File: config.mk
export PLATFORM = asap7
export DESIGN_NAME = sample_sync
export DESIGN_NICKNAME = d
export VERILOG_FILES = /design/src/rtl/sample_sync_pkg.sv /design/src/rtl/sync_bit.sv /design/src/rtl/sample_sync.sv
export SDC_FILE = /design/constraint.sdc
export NUM_CORES = 1
export LEC_CHECK = 0
export ABC_AREA = 1
export BUFFER_PORTS_ARGS = -buffer_cell BUFx2_ASAP7_75t_R
export CORE_ASPECT_RATIO = 1.2
export CORE_MARGIN = 1
export CORE_UTILIZATION = 55
export CORNER = BC
export CTS_CLUSTER_SIZE = 20
export DETAILED_ROUTE_END_ITERATION = 8
export PLACE_DENSITY = 0.89
export SLEW_MARGIN = 15
export SYNTH_ARGS = -nofsm -noshare
export SYNTH_HDL_FRONTEND = slang
export SYNTH_SLANG_ARGS = --single-unit
File: constraint.sdc
# times in ps, capacitances in fF
create_clock -name clk_50 -period 250 [get_ports clk_50]
set_clock_uncertainty 5 [all_clocks]
set_input_delay 12.5 -clock clk_50 [delete_from_list [all_inputs] [get_ports clk_50]]
set_output_delay 12.5 -clock clk_50 [all_outputs]
set_load 10 [all_outputs]
File: src/rtl/sample_sync_pkg.sv
// sample_sync_pkg
//   Shared types and constants for the sample_sync flag-synchronised capture
//   block: FSM state encoding, MODE selector values, parameter defaults and
//   internal counter widths.
package sample_sync_pkg;

    typedef enum logic [1:0] {
        ST_IDLE    = 2'd0,
        ST_SETTLE  = 2'd1,
        ST_CAPTURE = 2'd2
    } state_e;

    localparam int MODE_LEVEL  = 0;
    localparam int MODE_TOGGLE = 1;

    localparam int NCH_DEFAULT         = 3;
    localparam int W_DEFAULT           = 12;
    localparam int SYNC_STAGES_DEFAULT = 3;
    localparam int SETTLE_DEFAULT      = 2;
    localparam int MODE_DEFAULT        = MODE_LEVEL;
    localparam int RST_HOLD_DEFAULT    = 64;

    // SETTLE is limited to 0..15 and RST_HOLD to 1..1023.
    localparam int SETTLE_CNT_W = 4;
    localparam int HOLD_CNT_W   = 10;

endpackage

File: src/rtl/sync_bit.sv
// sync_bit
//   Multi-flop synchronizer for a single asynchronous bit.
//   Ports:
//     clk    in   destination clock
//     rst_n  in   asynchronous active-low reset, clears the whole chain
//     d      in   asynchronous input bit
//     q      out  synchronized bit, DEPTH edges after d is first sampled
module sync_bit #(
    parameter int DEPTH = 2
) (
    input  logic clk,
    input  logic rst_n,
    input  logic d,
    output logic q
);

    logic [DEPTH-1:0] chain_q;
    logic [DEPTH-1:0] chain_d;

    always_comb begin
        chain_d = {chain_q[DEPTH-2:0], d};
    end

    always_ff @(posedge clk or negedge rst_n) begin
        if (!rst_n) begin
            chain_q <= '0;
        end else begin
            chain_q <= chain_d;
        end
    end

    assign q = chain_q[DEPTH-1];

endmodule

File: src/rtl/sample_sync.sv
// sample_sync
//   Captures a multi-channel bus from a foreign clock domain when that domain
//   raises (or toggles) a completion flag. The flag is synchronized, an
//   optional settle delay lets the bus become stable, then the bus is
//   registered. Also produces a stretched active-low reset for the foreign
//   domain.
//
//   State table:
//     state      | meaning
//     -----------+-------------------------------------------------------
//     ST_IDLE    | waiting for a flag event
//     ST_SETTLE  | event accepted, counting down bus settle cycles
//     ST_CAPTURE | data_out just loaded, sample_valid high for this cycle
//
//   Ports:
//     clk_50        in   sole clock
//     reset         in   asynchronous active-low reset
//     round_done    in   asynchronous completion flag from foreign domain
//     data_in       in   NCH*W foreign bus, channel k at [k*W +: W]
//     freeze        in   suppresses new captures (events become drops)
//     clr_drop      in   clears the sticky drop flag
//     data_out      out  last captured bus value
//     sample_valid  out  one-cycle pulse coincident with data_out update
//     sample_cnt    out  capture count, wraps at 16 bits
//     drop          out  sticky: a flag event was lost
//     reset1        out  active-low reset held RST_HOLD cycles past release
module sample_sync
    import sample_sync_pkg::*;
#(
    parameter int NCH         = NCH_DEFAULT,
    parameter int W           = W_DEFAULT,
    parameter int SYNC_STAGES = SYNC_STAGES_DEFAULT,
    parameter int SETTLE      = SETTLE_DEFAULT,
    parameter int MODE        = MODE_DEFAULT,
    parameter int RST_HOLD    = RST_HOLD_DEFAULT
) (
    input  logic             clk_50,
    input  logic             reset,
    input  logic             round_done,
    input  logic [NCH*W-1:0] data_in,
    input  logic             freeze,
    input  logic             clr_drop,
    output logic [NCH*W-1:0] data_out,
    output logic             sample_valid,
    output logic [15:0]      sample_cnt,
    output logic             drop,
    output logic             reset1
);

    localparam logic [SETTLE_CNT_W-1:0] SETTLE_LOAD =
        (SETTLE > 0) ? SETTLE_CNT_W'(SETTLE - 1) : '0;
    localparam logic [HOLD_CNT_W-1:0] HOLD_TC = HOLD_CNT_W'(RST_HOLD);

    logic                    flag_sync;
    logic                    flag_dly_q,     flag_dly_d;
    logic                    flag_event;
    state_e                  state_q,        state_d;
    logic [SETTLE_CNT_W-1:0] settle_cnt_q,   settle_cnt_d;
    logic [NCH*W-1:0]        data_out_q,     data_out_d;
    logic                    sample_valid_q, sample_valid_d;
    logic [15:0]             sample_cnt_q,   sample_cnt_d;
    logic                    drop_q,         drop_d;
    logic [HOLD_CNT_W-1:0]   hold_cnt_q,     hold_cnt_d;
    logic                    reset1_q,       reset1_d;
    logic                    capture_go;
    logic                    event_lost;

    sync_bit #(
        .DEPTH (SYNC_STAGES)
    ) u_sync_flag (
        .clk   (clk_50),
        .rst_n (reset),
        .d     (round_done),
        .q     (flag_sync)
    );

    // Reset clears the delay flop, so a flag already high at release is seen
    // as a fresh rising edge.
    always_comb begin
        flag_dly_d = flag_sync;
        if (MODE == MODE_TOGGLE) begin
            flag_event = flag_sync ^ flag_dly_q;
        end else begin
            flag_event = flag_sync & ~flag_dly_q;
        end
    end

    always_comb begin
        state_d      = state_q;
        settle_cnt_d = settle_cnt_q;
        event_lost   = 1'b0;
        case (state_q)
            ST_IDLE: begin
                if (flag_event) begin
                    if (freeze) begin
                        event_lost = 1'b1;
                    end else if (SETTLE == 0) begin
                        state_d = ST_CAPTURE;
                    end else begin
                        state_d      = ST_SETTLE;
                        settle_cnt_d = SETTLE_LOAD;
                    end
                end
            end
            ST_SETTLE: begin
                // freeze is deliberately ignored here: an accepted event
                // always completes.
                event_lost = flag_event;
                if (settle_cnt_q == '0) begin
                    state_d = ST_CAPTURE;
                end else begin
                    settle_cnt_d = settle_cnt_q - 1'b1;
                end
            end
            ST_CAPTURE: begin
                event_lost = flag_event;
                state_d    = ST_IDLE;
            end
            default: begin
                state_d = ST_IDLE;
            end
        endcase
    end

    // The capture registers load on the edge that enters ST_CAPTURE, so the
    // new data and the valid pulse are visible for exactly the CAPTURE cycle.
    always_comb begin
        capture_go     = (state_d == ST_CAPTURE);
        data_out_d     = capture_go ? data_in : data_out_q;
        sample_valid_d = capture_go;
        sample_cnt_d   = capture_go ? (sample_cnt_q + 16'd1) : sample_cnt_q;
        if (event_lost) begin
            drop_d = 1'b1;
        end else if (clr_drop) begin
            drop_d = 1'b0;
        end else begin
            drop_d = drop_q;
        end
    end

    always_comb begin
        hold_cnt_d = (hold_cnt_q == HOLD_TC) ? hold_cnt_q : (hold_cnt_q + 1'b1);
        reset1_d   = (hold_cnt_d == HOLD_TC);
    end

    always_ff @(posedge clk_50 or negedge reset) begin
        if (!reset) begin
            flag_dly_q     <= 1'b0;
            state_q        <= ST_IDLE;
            settle_cnt_q   <= '0;
            data_out_q     <= '0;
            sample_valid_q <= 1'b0;
            sample_cnt_q   <= '0;
            drop_q         <= 1'b0;
            hold_cnt_q     <= '0;
            reset1_q       <= 1'b0;
        end else begin
            flag_dly_q     <= flag_dly_d;
            state_q        <= state_d;
            settle_cnt_q   <= settle_cnt_d;
            data_out_q     <= data_out_d;
            sample_valid_q <= sample_valid_d;
            sample_cnt_q   <= sample_cnt_d;
            drop_q         <= drop_d;
            hold_cnt_q     <= hold_cnt_d;
            reset1_q       <= reset1_d;
        end
    end

    assign data_out     = data_out_q;
    assign sample_valid = sample_valid_q;
    assign sample_cnt   = sample_cnt_q;
    assign drop         = drop_q;
    assign reset1       = reset1_q;

endmodule
==> flow_summary.yaml, run 1 <==
layout:
  fin_nets: 660
  finalNonFillerCells: 700
  syn2layout_area_growth_pct: 35.7
  seqCellArea_um2: 28.1
  fillers: 384
  finalInstanceArea_um2: 72.6
  drive_gt1_share_pct: 38.9
  multiInputGateArea_um2: 20.5
  n_antenna_cell: 0
synthesis:
  mappedNetlistArea_um2: 53.5
  synthAdderAreaFrac_pct: 0
  synth_xor_area_share_pct: 5.12
  syn_avg_cell_area_um2: 0.147
  synth_top_area_cell: "DFFASRHQNx1"
  async_reset_ff_share_pct: 100
  ys_seq_elements: 74
  synth_area_leaders: "DFFASRHQNx1, AND3x1, AO21x1"
  synthSimpleGateAreaFrac_pct: 20.7
  synth_cell_types: 29
  synth-seq-area-share_pct: 52.4
  synthCells: 365
  synthTopCellsByCount: "INVx1, DFFASRHQNx1, AND3x1"
  ys.flop_type: "DFFASRHQNx1"
  synth_comb_area_leader: "simple AND/OR/NAND/NOR gates"
  yosysWarnings: 1
  synth.most_common_cell: "INVx1"
  synth_top_area_share_pct: 52.4
  synth_compound_area_share_pct: 12.5
critical_path:
  path_buf_inv: 1
  crit_chain: "AND2x4 -> AND3x4 -> NAND2x2 -> BUFx3 -> AO21x1"
  critical_path_required_ps: 278
  timing.critical_path.from: "settle_cnt_q[0]"
  crit_slowest_cell: "DFFASRHQNx1"
  timing.rr.start: "settle_cnt_q[0]"
  crit_arrival_ps: 253
  reg2regPathDepth: 5
  path_class: "reg2reg"
  reg2reg_slack_ps: 25
  worst-path-stages: 5
  slowest_delay_ps: 54
  setup.worst_path.start_class: "flop"
  cp-end-kind: "flop"
  crit_fanout: 39
  crit_family: "simple AND/OR/NAND/NOR gates"
timing:
  finalCriticalPeriod_ps: 225
  tightest_slew_ps: 105
  maxSlewHeadroom_pct: 67.2
  timing.fmax_ghz: 4.45
  finalCritPeriodShare_pct: 89.8
  fin_ws_ps: 25.4
  rsz0062_at_grt: "false"
  finalSetupTns_ps: 0
  final_hold_viol_count: 0
  setup-violations-final: 0
  finalMaxSlewViolations: 0
power:
  leakage_nw: 33.1
  peakVddDrop_mv: 14.4
  cellPowerDensity_nw_per_um2: 27000
outcome:
  outcome: "completed"
clock_network:
  path_clk_slew_ps: 24
  cts_tree: "built"
  htree_num_levels: 3
  clk_latency_ps: 46
  post_cts.repair.setup_buffers: 0
  ctsRootBufferMaster: "BUFx2"
  cts.sinks: 74
  numCtsBuffers: 9
  cts_buffer_depth: 2
route:
  vias: 4274
  drt-initial-drc-count: 151
  post_drt_wl_per_cell_um: 1.73
  postRouteWirelength_mm: 1.21
  viasPerCell: 6.11
  drc: 0
  firstDrtPassIters: 4
  ant_nets: 0
floorplanning:
  io_pins: 96
  die_h_um: 12.8
  die-area_um2: 141
  die_w_um: 11.0
  core_region_area_um2: 94.4
  rows: 39
  start_util_pct: 56.7
place:
  gp_congestion: 0.529
  dp.cells: 602
  detailed_place_hpwl_um: 772
  postPlaceCellArea_um2: 65.2
  dp_slack_ps: 32.1
  portBuffers: 95
grt:
  grt_usage_pct: 10.8
  grt_pass1_vias: 4102
  grt_overflow_total: 0
  grt_max_degree: 45
  grt_pass1_wl_mm: 1.97
worst_hold_path:
  hp-start: "freeze"
  hold_path_class: "in2reg"
  whs_path_depth: 5
job:
  max_cap_violations: 0
stage by stage:
stage | power (mW) | utilization [%] | hold WS, ps
after floorplan | 1.48 | - | -9.40
after global placement | 1.65 | 69.0 | 8.65
after detailed placement | 1.67 | 69.0 | 8.61
after CTS | 1.94 | 76.9 | 1.28
after global routing | 2.00 | 76.9 | 0.807
final | 1.96 | 76.9 | 3.91
layout by cell type, fill, tap and decap left out, types with 2 or more instances in the layout:
cell type    count
TIEHIx1         74
OAI21x1         14
AOI21x1          6
XOR2x2          16
NAND2x2          3
INVx2            2
OA21x2           4
NAND2x1         10
OR4x1            2
INVx3            4
AND4x1           3
BUFx2          189
DFFASRHQNx1     74
NOR2x1          19
NAND3x1          4
BUFx3            3
NOR2x2           5
AND2x2           8
AND3x4           2
AO21x1          42
NOR3x1           7
AND3x1          43
INVx1           80
final timing paths:
| path | endpoint |
|---|---|
| worst max-delay path | data_out[29] |
| worst min-delay path | drop |
| worst max register to register | data_out[29] |
| worst min register to register | u_sync_flag.chain_q[1] |
| max in group asynchronous | data_out[23] |
| min in group asynchronous | drop |
state kept, by name, summed over array words and instances, names as in the netlist:
name	cells
data_out	36
sample_cnt	16
hold_cnt_q	10
settle_cnt_q	4
u_sync_flag.chain_q	3
drop	1
flag_dly_q	1
reset1	1
sample_valid	1
state_q	1
cell type report:
type / count / area share (%)
flip-flops and latches: 74 / 38.7
multi-input cells: 193 / 28.2
repair buffers: 183 / 18.5
inverters: 84 / 5.18
tie cells: 74 / 4.46
well taps: 78 / 3.13
clock buffers: 12 / 1.57
clock inverters: 2 / 0.201
cells by family (layout without fill, tap and decap cells):
group           Yosys count  count (layout)
compound gates           68              68
xor+xnor                 17              17
buf+inv                  97             281
flops                    74              74
other cells               1              74
simple gates            108             108
power breakdown:
group,switching [mW],internal [mW],total [mW]
clock network,0.148,0.102,0.251
registers,0.0697,0.555,0.625
logic,0.763,0.317,1.08
total,0.982,0.974,1.96
routing by layer:
metal | global-route usage [%] | wire, um
M4 | 3.24 | 169
M5 | 3.24 | 43
M6 | 0 | 0
M3 | 23.4 | 630
M2 | 23.0 | 365
M7 | 0 | 0
repair_timing:
| action | in CTS | in global routing |
|---|---|---|
| resized for setup | 0 | 0 |
| hold endpoints to repair | 68 | 0 |
| hold buffers | 84 | 0 |
worst reg2reg max path, stage by stage, from the launching register on:
cell	delay [ps]
DFFASRHQNx1	54
AND2x4	22
AND3x4	29
NAND2x2	26
BUFx3	45
AO21x1	32
(Power assumes the default switching activity.)
==> run 2, diff against run 1 <==
Settings changed: BUFFER_PORTS_ARGS -buffer_cell BUFx2_ASAP7_75t_R to unset, DONT_BUFFER_PORTS set to 1, HOLD_SLACK_MARGIN set to 10.0, PLACE_DENSITY 0.89 to 0.8.
==> run 2 against run 1 <==
Net effect: clock power grew 21%; maximum frequency shrank 3.7%; wire length grew 0.66%; register-to-register slack lost 9 ps; sequential share of layout area grew 0.30 points; final cell count shrank 1.7%; critical path type unchanged; critical endpoint is now sample_cnt[8]; largest cell class unchanged; largest power group unchanged.
==> flow_summary.yaml, run 2 (same netlist as run 1, synthesis figures left out) <==
timing:
  finalMaxSlewViolations: 0
  fin_ws_ps: 16.7
  holdWs_ps: 6.07
  finalSetupTns_ps: 0
  rsz0062_at_grt: "false"
  final_hold_viol_count: 0
  setup-violations-final: 0
  tightest_slew_ps: 269
  finalCritPeriodShare_pct: 93.3
  timing.fmax_ghz: 4.29
  maxSlewHeadroom_pct: 15.9
  finalCriticalPeriod_ps: 233
layout:
  syn2layout_area_growth_pct: 34.6
  fin_nets: 646
  drive_gt1_share_pct: 37.7
  finalInstanceArea_um2: 72.0
  mostFrequentLayoutCell: "BUFx2"
  utilization_pct: 76.3
  fillers: 416
  final_cell_mix: "BUFx2, INVx1, DFFASRHQNx1, TIEHIx1, AND3x1"
  largest_reg_flops: 36
  finalNonFillerCells: 688
  n_antenna_cell: 0
clock_network:
  numCtsBuffers: 9
  cts_tree: "built"
  htree_num_levels: 3
  ctsRootBufferMaster: "BUFx2"
  clk_latency_ps: 47
  cts_buffer_depth: 2
  path_clk_slew_ps: 26
  post_cts.repair.setup_buffers: 0
  cts.sinks: 74
route:
  viasPerCell: 5.94
  vias: 4090
  postRouteWirelength_mm: 1.22
  firstDrtPassIters: 4
  post_drt_wl_per_cell_um: 1.77
  drc: 0
  drt-initial-drc-count: 118
  ant_nets: 0
critical_path:
  cp-end-kind: "flop"
  crit_arrival_ps: 261
  critical_path_required_ps: 278
  r2r-end: "sample_cnt[8]"
  crit_fanout: 21
  reg2reg_slack_ps: 17
  path_class: "reg2reg"
  timing.rr.start: "settle_cnt_q[0]"
  setup.worst_path.start_class: "flop"
  reg2regPathDepth: 7
grt:
  grt_pass1_vias: 3630
  grt_usage_pct: 9.45
  grt_pass1_wl_mm: 1.72
  grt_overflow_total: 0
  grt_max_degree: 75
power:
  cellPowerDensity_nw_per_um2: 28400
  peakVddDrop_mv: 12.9
  leakage_nw: 33.6
  finalPower_mw: 2.04
floorplanning:
  die-area_um2: 141
  die_w_um: 11.0
  core_region_area_um2: 94.4
  start_util_pct: 56.7
  io_pins: 96
  rows: 39
  die_h_um: 12.8
place:
  detailed_place_hpwl_um: 694
  dp_slack_ps: 23.3
  gp_congestion: 0.533
  portBuffers: 0
  postPlaceCellArea_um2: 58.6
  dp.cells: 512
outcome:
  outcome: "completed"
worst_hold_path:
  hold_path_class: "in2async"
job:
  max_cap_violations: 0
==> run 2: changes by cell type in the layout (fill, tap and decap cells not counted) <==
cell / change
BUFx3: +6
BUFx6f: -1
INVx5: +1
INVx3: -2
INVx4: +1
BUFx12: +1
BUFx2: -19
BUFx8: +1
==> run 2: per-layer routing <==
layer	wire length (um)	global-route usage, %	vias to the layer above
M7	0	0	-
M6	0	0	0
M5	58	3.71	0
M4	171	3.89	60
M3	645	19.8	343
M2	340	19.1	2147
M1	-	-	1540
==> run 2: critical path, cell delays in order (launching register included) <==
cell and delay, ps:
DFFASRHQNx1 55, AND2x4 22, AND3x4 32, NAND2x2 13, BUFx3 31, INVx2 33
OAI21x1 16, OAI21x1 7
==> run 2: final cells by class <==
type                            instances  area (um^2)  area share [%]
Tie cell                               74         3.24            4.49
Inverter                               84         3.76            5.22
Tap cell                               78         2.27            3.16
Timing Repair Buffer                  169         12.5            17.3
Multi-Input combinational cell        193         20.5            28.5
Clock inverter                          2        0.190           0.263
Clock buffer                           14         1.55            2.15
Sequential cell                        74         28.1            39.0
==> run 2: how the worst max path moves through the flow <==
stage	start	to	slack (ps)	cells past startpoint
2_1_floorplan	sample_cnt[9]	sample_cnt[12]	50	6
3_3_place_gp	settle_cnt_q[0]	sample_cnt[15]	28	7
3_5_place_dp	settle_cnt_q[0]	sample_cnt[14]	23	7
4_1_cts	settle_cnt_q[0]	sample_cnt[14]	19	7
5_1_grt	settle_cnt_q[0]	sample_cnt[8]	8	7
6_report	settle_cnt_q[0]	sample_cnt[8]	17	7
==> run 2: where the power goes <==
group / internal (mW) / total [mW] / switching (mW) / leakage, nW
logic: 0.339 / 1.12 / 0.778 / 24.0
registers: 0.556 / 0.625 / 0.0683 / 8.20
clock network: 0.148 / 0.303 / 0.155 / 1.34
==> run 2: timing repair <==
| item | in CTS | in global routing |
|---|---|---|
| resized for setup | 0 | 0 |
| hold buffers | 107 | 53 |
| endpoints found under the setup margin | 0 | 0 |
| hold endpoints to repair | 115 | 41 |
==> run 3, diff against run 2 <==
Settings changed: SYNTH_HIERARCHICAL set to 1, SYNTH_MINIMUM_KEEP_SIZE set to 0.
==> run 3 against run 2 <==
Net effect: wire length increased by 3.0%; utilization decreased by 0.19 points; register-to-register slack about the same; synthesized area increased by 0.52%; clock power decreased by 20%; sequential share of layout area increased by 0.095 points; worst hold slack improved by 4.1 ps; power decreased by 2.5%; flip-flop and latch count unchanged.
==> flow_summary.yaml, run 3 <==
clock_network:
  cts-resized-gates: 0
  ctsRootBufferMaster: "BUFx2"
  htree_num_levels: 3
  clk_latency_ps: 49
  cts_tree: "built"
  cts_hold_buffers: 109
  cts_buffer_depth: 2
  cts.sinks: 74
  path_clk_slew_ps: 29
  post_cts.repair.setup_buffers: 0
  numCtsBuffers: 9
route:
  postRouteWirelength_mm: 1.25
  viasPerCell: 6.08
  drt-m2-wl_um: 369
  drt-initial-drc-count: 103
  m3_length_um: 647
  drc: 0
  wl_m4_um: 185
  firstDrtPassIters: 4
  post_drt_wl_per_cell_um: 1.82
  vias: 4197
  ant_nets: 0
timing:
  finalCriticalPeriod_ps: 235
  finalCritPeriodShare_pct: 93.8
  tightest_slew_ps: 255
  rsz0062_at_grt: "false"
  finalMaxSlewViolations: 0
  finalSetupTns_ps: 0
  setup-violations-final: 0
  maxSlewHeadroom_pct: 20.2
  final_hold_viol_count: 0
  timing.fmax_ghz: 4.26
layout:
  finalNonFillerCells: 690
  finalInstanceArea_um2: 71.8
  largest_reg_flops: 36
  final_cell_mix: "BUFx2, INVx1, DFFASRHQNx1, TIEHIx1"
  drive_gt1_share_pct: 38.1
  fin_nets: 648
  n_antenna_cell: 0
  mostFrequentLayoutCell: "BUFx2"
  syn2layout_area_growth_pct: 33.6
critical_path:
  crit_arrival_ps: 265
  setup.worst_path.start_class: "flop"
  cp-end-kind: "flop"
  crit_chain: "AND2x4 -> AND3x4 -> BUFx3 -> AND3x1 -> BUFx2 -> AO21x1 -> BUFx2"
  slowest_delay_ps: 56
  critPathMostFrequentCell: "BUFx2"
  crit_family: "simple AND/OR/NAND/NOR gates"
  crit_slowest_cell: "DFFASRHQNx1"
  path_class: "reg2reg"
  critical_path_required_ps: 281
  crit_fanout: 36
  path_buf_inv: 3
grt:
  grt_pass1_vias: 3762
  grt_overflow_total: 0
  grt_pass1_wl_mm: 1.81
  grt_usage_pct: 9.91
  grt_max_degree: 75
synthesis:
  synth_cell_types: 28
  yosysWarnings: 33
  synth-seq-area-share_pct: 52.2
  synth_top_area_share_pct: 52.2
  synth_top_area_cell: "DFFASRHQNx1"
  mappedNetlistArea_um2: 53.8
  synthCells: 368
  syn_avg_cell_area_um2: 0.146
  synthTopCellsByCount: "INVx1, DFFASRHQNx1, AND3x1, AO21x1"
  synth.most_common_cell: "INVx1"
  ys_seq_elements: 74
  async_reset_ff_share_pct: 100
  synth_area_leaders: "DFFASRHQNx1, AND3x1, AO21x1"
  ys.flop_type: "DFFASRHQNx1"
place:
  postPlaceCellArea_um2: 58.9
  portBuffers: 0
  detailed_place_hpwl_um: 700
  dp.cells: 514
  gp_congestion: 0.524
floorplanning:
  die-area_um2: 141
  io_pins: 96
  die_w_um: 11.0
  core_region_area_um2: 94.4
  die_h_um: 12.8
  start_util_pct: 57.0
  rows: 39
power:
  finalPower_mw: 1.99
  leakage_nw: 33.2
  cellPowerDensity_nw_per_um2: 27700
  peakVddDrop_mv: 10.9
outcome:
  outcome: "completed"
job:
  max_cap_violations: 0
worst_hold_path:
  hold_path_class: "in2async"
run 3: final timing paths:
| path | from | to | slack [ps] | cells after the start |
|---|---|---|---|---|
| max | settle_cnt_q[0] | data_out[29] | 15 | 7 |
| min | reset | flag_dly_q | 10 | 2 |
| max reg2reg | settle_cnt_q[0] | data_out[29] | 15 | 7 |
| min reg2reg | u_sync_flag/chain_q[1] | u_sync_flag/chain_q[2] | 31 | 1 |
| max in group asynchronous | reset | sample_cnt[15] | 168 | 2 |
| min in group clk_50 | data_in[31] | data_out[31] | 13 | 6 |
run 3: cells by family (layout without fill, tap and decap cells):
group | after synthesis | after routing | synth area share [%]
flops | 74 | 74 | 52.2
xor+xnor | 17 | 17 | 5.10
compound gates | 68 | 68 | 12.4
simple gates | 108 | 108 | 20.7
buf+inv | 99 | 271 | 9.44
other cells | 2 | 74 | 0.163
run 3: per-layer routing:
layer	share of wire, %	track usage [%]
M7	0	0
M6	0	0
M5	4.1	3.51
M4	15	4.23
M3	52	20.2
M2	29	20.8
run 3: worst reg2reg max path, stage by stage, from the launching register on:
cell         delay (ps)
DFFASRHQNx1          56
AND2x4               22
AND3x4               23
BUFx3                32
AND3x1               46
BUFx2                15
AO21x1               11
BUFx2                13
run 3: through the flow:
step,worst slack (ps),hold WS (ps),util (%)
2_1_floorplan,50.4,-9.40,-
3_3_place_gp,53.2,-4.84,62.4
3_5_place_dp,49.3,-7.39,62.4
4_1_cts,27.4,-46.2,72.2
5_1_grt,15.1,10.7,76.1
6_report,15.4,10.1,76.1
run 3: area by class of cell:
type / count / area [um^2]
sequential: 74 / 28.1
inverter: 86 / 3.94
timing repair buffer: 169 / 12.5
fill: 399 / 22.6
clock buffer: 9 / 0.656
multi-input combinational: 193 / 20.6
tie: 74 / 3.24
tap: 78 / 2.27
clock inverter: 7 / 0.612
run 3: power breakdown:
group          total [mW]  internal (mW)  switching [mW]
clock               0.241         0.0682           0.173
combinational        1.12          0.343           0.780
sequential          0.628          0.556          0.0720
